<file path="config.mk">
export PLATFORM = asap7
export DESIGN_NAME = imem_loader
export DESIGN_NICKNAME = d
export VERILOG_FILES = /design/src/rtl/imem_loader.sv
export SDC_FILE = /design/constraint.sdc
export NUM_CORES = 1
export LEC_CHECK = 0
export ABC_AREA = 1
export BUFFER_PORTS_ARGS = -buffer_cell BUFx2_ASAP7_75t_R
export CELL_PAD_IN_SITES_DETAIL_PLACEMENT = 0
export CELL_PAD_IN_SITES_GLOBAL_PLACEMENT = 1
export CORE_ASPECT_RATIO = 2
export CORE_MARGIN = 2.5
export CORE_UTILIZATION = 35
export CORNER = TC
export CTS_CLUSTER_DIAMETER = 20
export DETAILED_ROUTE_END_ITERATION = 10
export PLACE_DENSITY_LB_ADDON = 0.25
export SYNTH_ARGS = -nofsm -noshare
export SYNTH_HDL_FRONTEND = slang
export SYNTH_SLANG_ARGS = --single-unit
</file>
<file path="constraint.sdc">
# times in ps, capacitances in fF
create_clock -name clk -period 330 [get_ports clk]
set_input_delay 16.5 -clock clk [delete_from_list [all_inputs] [get_ports clk]]
set_output_delay 16.5 -clock clk [all_outputs]
set_load 5 [all_outputs]
</file>
<file path="src/rtl/imem_loader.sv">
// imem_loader: framed byte-stream loader for the byte-wide instruction memory.
// Frame: LEN_HI, LEN_LO (word count N), 4*N payload bytes, XOR checksum byte.
// Payload bytes are written to consecutive addresses starting at 0. The
// processor is held while a load is in flight or after an aborted load.
module imem_loader #(
  parameter int MEM_BYTES = 1024,
  parameter int ADDR_W    = 32
) (
  input  logic              clk,
  input  logic              rst,
  input  logic              start,
  input  logic [7:0]        byte_in,
  input  logic              byte_valid,
  output logic              byte_ready,
  output logic              mem_we,
  output logic [ADDR_W-1:0] mem_addr,
  output logic [7:0]        mem_wdata,
  output logic              cpu_hold,
  output logic              done,
  output logic              error,
  output logic [15:0]       words_loaded
);

  // One spare bit so the byte counter can also hold MEM_BYTES itself.
  localparam int CNT_W = $clog2(MEM_BYTES) + 1;

  typedef enum logic [2:0] {
    IDLE,
    S_LENH,
    S_LENL,
    S_DATA,
    S_CHK,
    DONE,
    ERR
  } state_t;

  state_t           state;
  state_t           state_nxt;
  logic [7:0]       len_hi;
  logic [15:0]      len_words;    // N of the frame in progress
  logic [CNT_W-1:0] byte_cnt;     // address of the next payload byte
  logic [CNT_W-1:0] last_idx;     // address of the final payload byte, 4*N-1
  logic [7:0]       csum;         // running XOR of payload bytes

  logic             xfer;
  logic             start_ok;
  logic [15:0]      len_frame;    // N as formed from the current LEN_LO byte
  logic [17:0]      len_bytes;    // 4*N, wide enough for N = 0xFFFF
  logic             len_overflow;

  assign xfer         = byte_valid && byte_ready;
  assign start_ok     = start && (state inside {IDLE, DONE, ERR});
  assign len_frame    = {len_hi, byte_in};
  assign len_bytes    = {len_frame, 2'b00};
  assign len_overflow = len_bytes > 18'(MEM_BYTES);

  // Next-state decode of the load sequencer.
  always_comb begin
    // NOTE: default assignment first so every path drives state_nxt and no latch is inferred.
    state_nxt = state;
    case (state)
      IDLE, DONE, ERR: if (start) state_nxt = S_LENH;
      S_LENH:          if (xfer) state_nxt = S_LENL;
      S_LENL: begin
        if (xfer) begin
          if (len_overflow)         state_nxt = ERR;
          else if (len_frame == '0) state_nxt = S_CHK;
          else                      state_nxt = S_DATA;
        end
      end
      S_DATA:          if (xfer && (byte_cnt == last_idx)) state_nxt = S_CHK;
      S_CHK:           if (xfer) state_nxt = (byte_in == csum) ? DONE : ERR;
      default:         state_nxt = IDLE;
    endcase
  end

  // State register, datapath and registered outputs.
  always_ff @(posedge clk or negedge rst) begin
    if (!rst) begin
      state        <= IDLE;
      byte_ready   <= 1'b0;
      cpu_hold     <= 1'b0;
      mem_we       <= 1'b0;
      mem_addr     <= '0;
      mem_wdata    <= '0;
      done         <= 1'b0;
      error        <= 1'b0;
      words_loaded <= '0;
      len_hi       <= '0;
      len_words    <= '0;
      byte_cnt     <= '0;
      last_idx     <= '0;
      csum         <= '0;
    end else begin
      // NOTE: non-blocking assignments throughout so every register samples pre-edge values.
      state      <= state_nxt;
      byte_ready <= state_nxt inside {S_LENH, S_LENL, S_DATA, S_CHK};
      cpu_hold   <= state_nxt inside {S_LENH, S_LENL, S_DATA, S_CHK, ERR};
      mem_we     <= (state == S_DATA) && xfer;

      if (start_ok) begin
        done     <= 1'b0;
        error    <= 1'b0;
        byte_cnt <= '0;
        csum     <= '0;
      end

      case (state)
        S_LENH: if (xfer) len_hi <= byte_in;
        S_LENL: begin
          if (xfer) begin
            len_words <= len_frame;
            last_idx  <= CNT_W'(len_bytes - 18'd1);
            // Overflow aborts before any payload byte is written.
            if (len_overflow) error <= 1'b1;
          end
        end
        S_DATA: begin
          if (xfer) begin
            mem_addr  <= ADDR_W'(byte_cnt);
            mem_wdata <= byte_in;
            byte_cnt  <= byte_cnt + 1'b1;
            csum      <= csum ^ byte_in;
          end
        end
        S_CHK: begin
          if (xfer) begin
            if (byte_in == csum) begin
              done         <= 1'b1;
              words_loaded <= len_words;
            end else begin
              error <= 1'b1;
            end
          end
        end
        default: ;
      endcase
    end
  end

endmodule

</file>
==> qor.csv, run 1 <==
metric,value,unit
cts_root_buf,BUFx4,
ys_ff_latch,96,
globalplace.congestion,0.5514,
regArea,36.39,sq um
fmax,3.273,GHz
crit_required,381,ps
vias_per_cell,5.614,
avgSynthCellArea,0.1395,sq um
ioPinCount,73,
finalSetupViolCount,0,
clock_path_buffers,2,
fin_crit_sh,92.59,%
start_util,35.60,%
fin_worst_skew,5.044,ps
grt_max_degree,43,
final.setup.tns,0,ps
dr.first_iter.drc_count,98,
vias,4811,
wirelength,1677,microns
dp_slack,24.94,ps
cp-start-kind,flip-flop,
fin_crit,305.6,ps
slew_viol_final,0,
syn_inst,540,
drive_gt1_share,23.97,%
area_delta_synth_final,18.58,%
cts_buffers,9,
crit_fanout,24,
first_global_vias,4675,
die_area,395.9,sq um
antenna_cells,0,
multiInputGateArea,30.87,sq um
crit_type,flip-flop to flip-flop,
worst_pin_slew,205.9,ps
ir_drop,3.592,mV
post-dp-hpwl,1300,microns
cp.arrival,357,ps
cp-end-kind,flip-flop,
hold_viol_final,0,
fin_nets,712,
drc,0,
grt_util_all_layers,5.236,%
rsz0062_at_grt,false,
ctsResizeCount,0,
grt_pass1_wl,2559,microns
die_w,15.37,microns
power,1.336,mW
final_antenna_net_count,0,
status,finished clean,
clkTransAtPathRegs,28,ps
worst_slack,24.45,ps
chipHeight,25.75,microns
clock-sinks,96,
cellPowerDensity,14950,nW/um^2
ys_types,31,
min_path_type,primary input to flip-flop,
cts_tree,built,
row_count,76,
synth_area,75.34,sq um
gr-total-overflow,0,
slew-limit-headroom,35.67,%
h-tree-depth,3,
first_pass_iters,4,
wl_per_cell,1.957,microns
yosysWarnings,1,
clock_latency,69,ps
fillers,1121,
portBuffers,51,
post-route-util,42.21,%
maxCapViolations,0,
p_leak,57.85,nW
fp.coreArea,211.6,sq um
ys_seq_area_share,48.31,%
cells by family (layout without fill, tap and decap cells):
logic type	count (synthesis)	count (layout)	share of synthesized area [%]
and+or+nand+nor	165	165	20.79
buffers and inverters	141	191	10.61
AOI/OAI and AO/OA	107	107	13.99
DFF	96	96	48.31
xor gates and xnor gates	29	29	6.193
other	2	117	0.1161
flip-flops by register name, summed over array words and instances, names as in the netlist, 3 cells and up:
register,count
len_words,16
words_loaded,16
byte_cnt,11
mem_addr,11
last_idx,10
csum,8
len_hi,8
mem_wdata,8
state,3
final timing paths:
check	startpoint	endpoint	slack (ps)	cells past startpoint
min in group asynchronous	rst	state[0]$_DFF_PN0_	12	5
worst max register to register	state[1]$_DFF_PN0_	byte_cnt[10]$_DFF_PN0_	24	6
max in group asynchronous	rst	words_loaded[7]$_DFFE_PN0P_	230	5
worst min-delay path	byte_in[0]	len_words[0]$_DFFE_PN0P_	4	4
worst min register to register	mem_addr[0]$_DFFE_PN0P_	mem_addr[0]$_DFFE_PN0P_	58	1
worst max-delay path	state[1]$_DFF_PN0_	byte_cnt[10]$_DFF_PN0_	24	6
area by class of cell:
class | instances | share of cell area, %
Tap cell | 152 | 4.962
Clock inverter | 2 | 0.4733
Inverter | 97 | 4.880
Clock buffer | 14 | 1.877
Sequential cell | 96 | 40.74
Tie cell | 117 | 5.729
Timing Repair Buffer | 78 | 6.790
Multi-Input combinational cell | 301 | 34.55
per-layer routing:
metal | global-route usage [%] | wire [microns]
M2 | 9.064 | 540
M3 | 11.62 | 910
M4 | 2.459 | 147
M5 | 2.160 | 78
M6 | 0 | 0
M7 | 0 | 0
critical path: stages (launching register included):
cell and delay [ps]:
DFFASRHQNx1 85, INVx1 25, AND3x1 51, BUFx3 50, AND3x1 45, NAND3x1 15
NAND2x1 16
Yosys cell counts:
cell type | number | share of area, %
XOR2x2 | 15 | 3.2
AND3x1 | 31 | 3.6
AND2x2 | 8 | 0.93
AO21x1 | 58 | 6.7
AO32x1 | 9 | 1.4
AOI22x1 | 1 | 0.19
OAI21x1 | 8 | 1.2
TIELOx1 | 1 | 0.058
AO221x1 | 1 | 0.19
XOR2x1 | 1 | 0.23
AOI21x1 | 9 | 1.4
OR3x1 | 5 | 0.58
BUFx2 | 31 | 3.0
INVx2 | 2 | 0.15
BUFx6f | 4 | 0.77
AND2x4 | 1 | 0.19
BUFx3 | 9 | 1.0
NAND2x2 | 6 | 1.2
NOR2x2 | 5 | 0.97
NOR3x1 | 4 | 0.85
XNOR2x2 | 13 | 2.8
OA21x2 | 21 | 2.8
NAND2x1 | 42 | 4.9
NAND3x1 | 3 | 0.64
TIEHIx1 | 1 | 0.058
INVx1 | 92 | 5.3
INVx3 | 3 | 0.29
AND4x1 | 1 | 0.14
OR2x2 | 1 | 0.12
NOR2x1 | 58 | 6.7
DFFASRHQNx1 | 96 | 48
repair_timing:
item	CTS	global route
hold buffers	17	1
setup buffers	0	0
endpoints found under the setup margin	0	0
hold endpoints to repair	63	1
where the power goes:
part	switching [mW]	leakage [nW]	total, mW	internal (mW)
registers	0.0757	15.4	0.513	0.437
logic	0.362	40.1	0.606	0.244
clock network	0.119	2.38	0.217	0.0972
total	0.557	57.9	1.34	0.778
per-stage QoR:
step / hold slack, ps / instances / cell area, sq um
after floorplan: -4.663 / 655 / 80.37
after global placement: 38.79 / 823 / 85.92
after detailed placement: 39.19 / 823 / 85.92
after CTS: 0.7110 / 856 / 89.26
after global routing: 0.7487 / 857 / 89.33
final: 3.626 / 857 / 89.33
cells in the final DEF, fill, tap and decap left out, drive strengths merged, types with 13 or more instances in the layout:
master and count:
XOR2 16, INV 98, TIEHI 96, XNOR2 13, NAND2 48, BUF 92, OA21 21, DFFASRHQN 96
TIELO 21, AO21 58, AND3 31, NOR2 63
Power figures use the tool's default switching activity.
==> run 2: changes to the inputs <==
--- a/config.mk
+++ b/config.mk
@@ -11,5 +11,5 @@
 export CELL_PAD_IN_SITES_GLOBAL_PLACEMENT = 1
 export CORE_ASPECT_RATIO = 2
-export CORE_MARGIN = 2.5
+export CORE_MARGIN = 1
 export CORE_UTILIZATION = 35
 export CORNER = TC
==> constraint.sdc (replaced) <==
# times in ps, capacitances in fF
create_clock -name clk -period 330 [get_ports clk]
set_input_delay 33 -clock clk [delete_from_list [all_inputs] [get_ports clk]]
set_output_delay 33 -clock clk [all_outputs]
set_load 5 [all_outputs]
==> run 2 against run 1 <==
  * Register-to-register slack improved by 6 ps
  * Die area fell by 29%
  * Non-clock buffer count fell by 6
  * Clock skew fell by 0.50 ps
  * Design area fell by 0.90%
  * Flip-flop and latch count did not move
  * Final cell count fell by 0.82%
  * Worst setup slack improved by 5.8 ps
  * Clock-buffer cell count fell by 2
  * Sequential share of layout area rose by 0.37 points
  * Critical path type unchanged
==> qor.csv, run 2 (same netlist as run 1, synthesis figures left out) <==
metric,value,unit,change
row_count,76,,unchanged
critical_path.cell_chain,INVx1 -> AND3x1 -> AND2x4 -> INVx1 -> BUFx3 -> AO21x1,,was INVx1 -> AND3x1 -> BUFx3 -> AND3x1 -> NAND3x1 -> NAND2x1
cp-end-kind,flip-flop,,unchanged
status,finished clean,,unchanged
cellPowerDensity,14900,nW/um^2,"was 14,950 nW/um^2"
chipHeight,22.75,microns,was 25.75 microns
crit_fanout,13,,was 24
clkTransAtPathRegs,28,ps,about the same
vias_per_cell,5.604,,was 5.614
ir_drop,3.353,mV,was 3.592 mV
power,1.319,mW,was 1.336 mW
cts_root_buf,BUFx4,,unchanged
clock_path_buffers,2,,unchanged
worst_pin_slew,159.9,ps,was 205.9 ps
min-delay-start,byte_in[0],,unchanged
final.setup.tns,0,ps,unchanged
wl_per_cell,1.835,microns,was 1.957 microns
fp.coreArea,211.6,sq um,unchanged
maxCapViolations,0,,unchanged
wl_m2,488,microns,was 540 microns
p_leak,57.26,nW,was 57.85 nW
cts_buffers,9,,unchanged
hold_viol_final,0,,unchanged
first_pass_iters,4,,unchanged
worst_path_most_repeated_cell,INVx1,,was AND3x1
area_delta_synth_final,17.51,%,was 18.58%
fin_nets,706,,was 712
cts_tree,built,,unchanged
fin_worst_skew,4.541,ps,was 5.044 ps
start_util,35.60,%,unchanged
finalSetupViolCount,0,,unchanged
slowest_stage,DFFASRHQNx1,,unchanged
die_w,12.37,microns,was 15.37 microns
first_global_vias,4744,,"was 4,675"
rr_startpoint,state[1]$_DFF_PN0_,,unchanged
layout_common_cells,"DFFASRHQNx1 (96), TIEHIx1 (96), INVx1 (92)",,unchanged
antenna_cells,0,,unchanged
globalplace.congestion,0.5571,,was 0.5514
fin_crit,299.7,ps,was 305.6 ps
post-dp-hpwl,1215,microns,was 1300 microns
cp-start-kind,flip-flop,,unchanged
cp.arrival,363,ps,was 357 ps
cts_setup_buffers,0,,unchanged
clock_latency,68,ps,was 69 ps
clock-sinks,96,,unchanged
wirelength,1560,microns,was 1677 microns
crit_required,393,ps,was 381 ps
min_path_type,primary input to flip-flop,,unchanged
die_area,281.5,sq um,was 395.9 sq um
wl_m4,106,microns,was 147 microns
crit_start,state[1]$_DFF_PN0_,,unchanged
ioPinCount,73,,unchanged
grt_pass1_wl,2454,microns,was 2559 microns
portBuffers,51,,unchanged
dr.first_iter.drc_count,109,,was 98
final_antenna_net_count,0,,unchanged
rsz0062_at_grt,false,,unchanged
crit_type,flip-flop to flip-flop,,unchanged
grt_util_all_layers,7.145,%,was 5.236%
gr-total-overflow,0,,unchanged
slew-limit-headroom,50.02,%,was 35.67%
top_regs,"len_words x16, words_loaded x16",,unchanged
fin_crit_sh,90.83,%,was 92.59%
h-tree-depth,3,,unchanged
wl_m3,908,microns,was 910 microns
slew_viol_final,0,,unchanged
grt_max_degree,41,,was 43
drive_gt1_share,23.21,%,was 23.97%
highest_layer,M5,,unchanged
drc,0,,unchanged
vias,4763,,"was 4,811"
fmax,3.336,GHz,was 3.273 GHz
max_stage_delay,83,ps,was 85 ps
-- run 2: cell count changes in the layout (fill, tap and decap cells not counted), moves of 2 or more --
cell,before,now
BUFx8,0,2
BUFx2,70,60
BUFx10,3,1
INVx4,0,2
BUFx3,6,9
-- run 2: area by class of cell --
type,count,area (sq um)
clock buffer,12,1.473
clock inverter,3,0.2916
fill,1120,123.1
inverter,97,4.359
multi-input combinational,301,30.87
sequential,96,36.39
tap,152,4.432
tie,117,5.118
timing repair buffer,72,5.599
-- run 2: power breakdown --
part           switching, mW  leakage [nW]  internal [mW]
logic                  0.357          39.7          0.244
clock network          0.117          2.22         0.0872
registers             0.0758          15.4          0.437
-- run 2: routing by layer --
metal | global-route usage (%) | vias up
M7 | 0 | -
M6 | 0 | 0
M5 | 2.540 | 0
M4 | 2.514 | 48
M3 | 17.09 | 197
M2 | 12.20 | 2677
M1 | - | 1841
-- run 2: path summary, 6_finish.rpt --
path,end,slack [ps],cells after the start
setup / recovery,mem_wdata[0]$_DFFE_PN0P_,30,6
min in group asynchronous,words_loaded[13]$_DFFE_PN0P_,16,4
setup reg to reg,mem_wdata[0]$_DFFE_PN0P_,30,6
max in group asynchronous,mem_addr[6]$_DFFE_PN0P_,248,4
hold reg to reg,mem_addr[0]$_DFFE_PN0P_,59,1
hold / removal,len_words[0]$_DFFE_PN0P_,6,3
-- run 2: per-stage QoR --
step	hold slack, ps	utilization, %	instances	setup WS, ps	area [sq um]
floorplan	11.84	-	655	47.43	80.37
global placement	53.35	40.65	825	35.25	86.04
detailed placement	55.23	40.65	825	32.06	86.04
CTS	0.6494	41.73	847	31.30	88.31
global route	0.2252	41.83	850	14.35	88.53
finish	5.521	41.83	850	30.27	88.53
-- run 2: critical path, delay by kind of cell (launching register included) --
family / cells / cell delay, ps
simple gates: 2 / 86
compound gates: 1 / 26
buf+inv: 3 / 94
flops: 1 / 83
-- run 2: repair_timing --
action	4_1_cts	5_1_grt
setup endpoints to repair	0	0
hold buffers	7	3
gates resized for setup	0	0
hold endpoints to repair	38	10
==> run 3: changes to the inputs <==
CORE_MARGIN = unset   (was 1)
RECOVER_POWER = 50   (was unset)
==> run 3 against run 2 <==
  * Worst hold slack lost 0.95 ps
  * Register-to-register slack got worse by 2 ps
  * Final cell count is the same
  * Largest power group unchanged
  * Critical path type unchanged
  * Routed wire length did not move
  * Critical endpoint is now cpu_hold$_DFF_PN0_
  * Sequential power about the same
==> qor.csv, run 3 (same netlist as run 1, synthesis figures left out) <==
metric,value,unit,change
status,finished clean,,unchanged
vias_per_cell,5.601,,was 5.604
crit_required,383,ps,was 393 ps
area_delta_synth_final,17.30,%,was 17.51%
die_w,12.37,microns,unchanged
endpoint,cpu_hold$_DFF_PN0_,,was mem_wdata[0]$_DFFE_PN0P_
wl_m2,487,microns,was 488 microns
cp-start-kind,flip-flop,,unchanged
ir_drop,3.348,mV,was 3.353 mV
final.setup.tns,0,ps,unchanged
grt_pass1_wl,2454,microns,unchanged
fin_crit,301.3,ps,was 299.7 ps
dr.first_iter.drc_count,114,,was 109
layout_common_cells,"DFFASRHQNx1 (96), TIEHIx1 (96), INVx1 (92)",,unchanged
cts_setup_buffers,0,,unchanged
slew-limit-headroom,46.33,%,was 50.02%
globalplace.congestion,0.5571,,unchanged
rsz0062_at_grt,false,,unchanged
antenna_cells,0,,unchanged
r2r-end,cpu_hold$_DFF_PN0_,,was mem_wdata[0]$_DFFE_PN0P_
chipHeight,22.75,microns,unchanged
p_seq_share,38.9,%,about the same
row_count,76,,unchanged
wirelength,1560,microns,unchanged
ctsResizeCount,0,,unchanged
grt_max_degree,41,,unchanged
wl_m3,909,microns,was 908 microns
whs,4.568,ps,was 5.521 ps
min_path_type,primary input to flip-flop,,unchanged
vias,4761,,"was 4,763"
slew_viol_final,0,,unchanged
final_antenna_net_count,0,,unchanged
ioPinCount,73,,unchanged
post-dp-hpwl,1215,microns,unchanged
h-tree-depth,3,,unchanged
crit_fanout,6,,was 13
clock-sinks,96,,unchanged
hold_viol_final,0,,unchanged
cts_root_buf,BUFx4,,unchanged
portBuffers,51,,unchanged
cp-end-kind,flip-flop,,unchanged
fmax,3.319,GHz,was 3.336 GHz
cp.arrival,354,ps,was 363 ps
wl_per_cell,1.835,microns,unchanged
clkTransAtPathRegs,29,ps,was 28 ps
cts_tree,built,,unchanged
internal-power,0.7682,mW,was 0.7690 mW
fin_worst_skew,4.689,ps,was 4.541 ps
clock_latency,68,ps,about the same
fp.coreArea,211.6,sq um,unchanged
gr-total-overflow,0,,unchanged
comb_power_share,45.6,%,about the same
finalSetupViolCount,0,,unchanged
holdPathStages,3,,unchanged
die_area,281.5,sq um,unchanged
first_global_vias,4744,,unchanged
p_leak,57.00,nW,was 57.26 nW
start_util,35.60,%,unchanged
clock_path_buffers,2,,unchanged
drive_gt1_share,23.07,%,was 23.21%
first_pass_iters,4,,unchanged
drc,0,,unchanged
cts_buffers,9,,unchanged
top_regs,"len_words x16, words_loaded x16",,unchanged
clkPwrFrac,15.5,%,about the same
cellPowerDensity,14910,nW/um^2,"was 14,900 nW/um^2"
rrSetupSlack,29,ps,was 30 ps
r2r_cells,11,,was 6
swShare,41.70,%,about the same
maxCapViolations,0,,unchanged
fin_crit_sh,91.29,%,was 90.83%
crit_type,flip-flop to flip-flop,,unchanged
fin_nets,706,,unchanged
worst_pin_slew,171.8,ps,was 159.9 ps
wl_m4,105,microns,was 106 microns
rr_startpoint,state[2]$_DFF_PN0_,,was state[1]$_DFF_PN0_
grt_util_all_layers,7.145,%,unchanged
switching_power,0.5494,mW,was 0.5500 mW
crit_start,state[2]$_DFF_PN0_,,was state[1]$_DFF_PN0_
## run 3: cell types whose count changed in the layout (fill, tap and decap cells not counted)
cell    before  now
NOR2x2       5    4
NOR2x1      58   59
BUFx6f       3    2
BUFx3        9    7
BUFx2       60   63
## run 3: final cells by class
class,count,area [sq um]
Tap cell,152,4.432
Tie cell,117,5.118
Multi-Input combinational cell,301,30.81
Clock inverter,3,0.2916
Clock buffer,12,1.473
Fill cell,1123,123.3
Timing Repair Buffer,72,5.497
Sequential cell,96,36.39
Inverter,97,4.359
## run 3: how the worst min path moves through the flow
stage / start / slack (ps) / end
final: byte_in[0] / 5 / len_words[0]$_DFFE_PN0P_
after global routing: byte_in[0] / 0.2 / len_words[0]$_DFFE_PN0P_
after CTS: byte_in[0] / 0.6 / len_words[0]$_DFFE_PN0P_
after detailed placement: rst / 55 / words_loaded[1]$_DFFE_PN0P_
after global placement: rst / 53 / words_loaded[3]$_DFFE_PN0P_
after floorplan: rst / 12 / byte_cnt[0]$_DFF_PN0_
## run 3: stage by stage
stage | util [%] | total power [mW] | setup slack, ps | std cells | area (sq um)
3_5_place_dp | 40.65 | 1.125 | 32.06 | 825 | 86.04
5_1_grt | 41.75 | 1.372 | 14.36 | 850 | 88.37
2_1_floorplan | - | 1.019 | 47.43 | 655 | 80.37
3_3_place_gp | 40.65 | 1.121 | 35.25 | 825 | 86.04
4_1_cts | 41.73 | 1.329 | 31.30 | 847 | 88.31
6_report | 41.75 | 1.318 | 28.74 | 850 | 88.37
## run 3: per-layer routing
| layer | track usage (%) | up-vias | part of all wire (%) |
|---|---|---|---|
| M1 | - | 1841 | - |
| M2 | 12.20 | 2671 | 31 |
| M3 | 17.09 | 201 | 58 |
| M4 | 2.514 | 48 | 6.7 |
| M5 | 2.540 | 0 | 3.7 |
| M6 | 0 | 0 | 0 |
| M7 | 0 | - | 0 |
## run 3: timing repair
item,CTS,global route
endpoints found under the setup margin,0,0
endpoints found under the hold margin,38,10
hold buffers,7,3
## run 3: power groups by stage
stage	Combinational, mW	Clock, mW	Sequential, mW
2_1_floorplan	0.507	0	0.512
3_5_place_dp	0.604	0	0.521
3_3_place_gp	0.600	0	0.521
4_1_cts	0.607	0.209	0.513
6_report	0.600	0.204	0.513
5_1_grt	0.633	0.220	0.520
## run 3: worst max-delay path, cell delays in order (launching register included)
cell and delay (ps):
DFFASRHQNx1 85, INVx2 15, BUFx3 24, NOR2x1 37, NOR2x1 27, INVx1 18
OAI21x1 15, AOI21x1 15, NAND2x1 12, NOR2x1 15, NAND2x1 13, OAI21x1 9
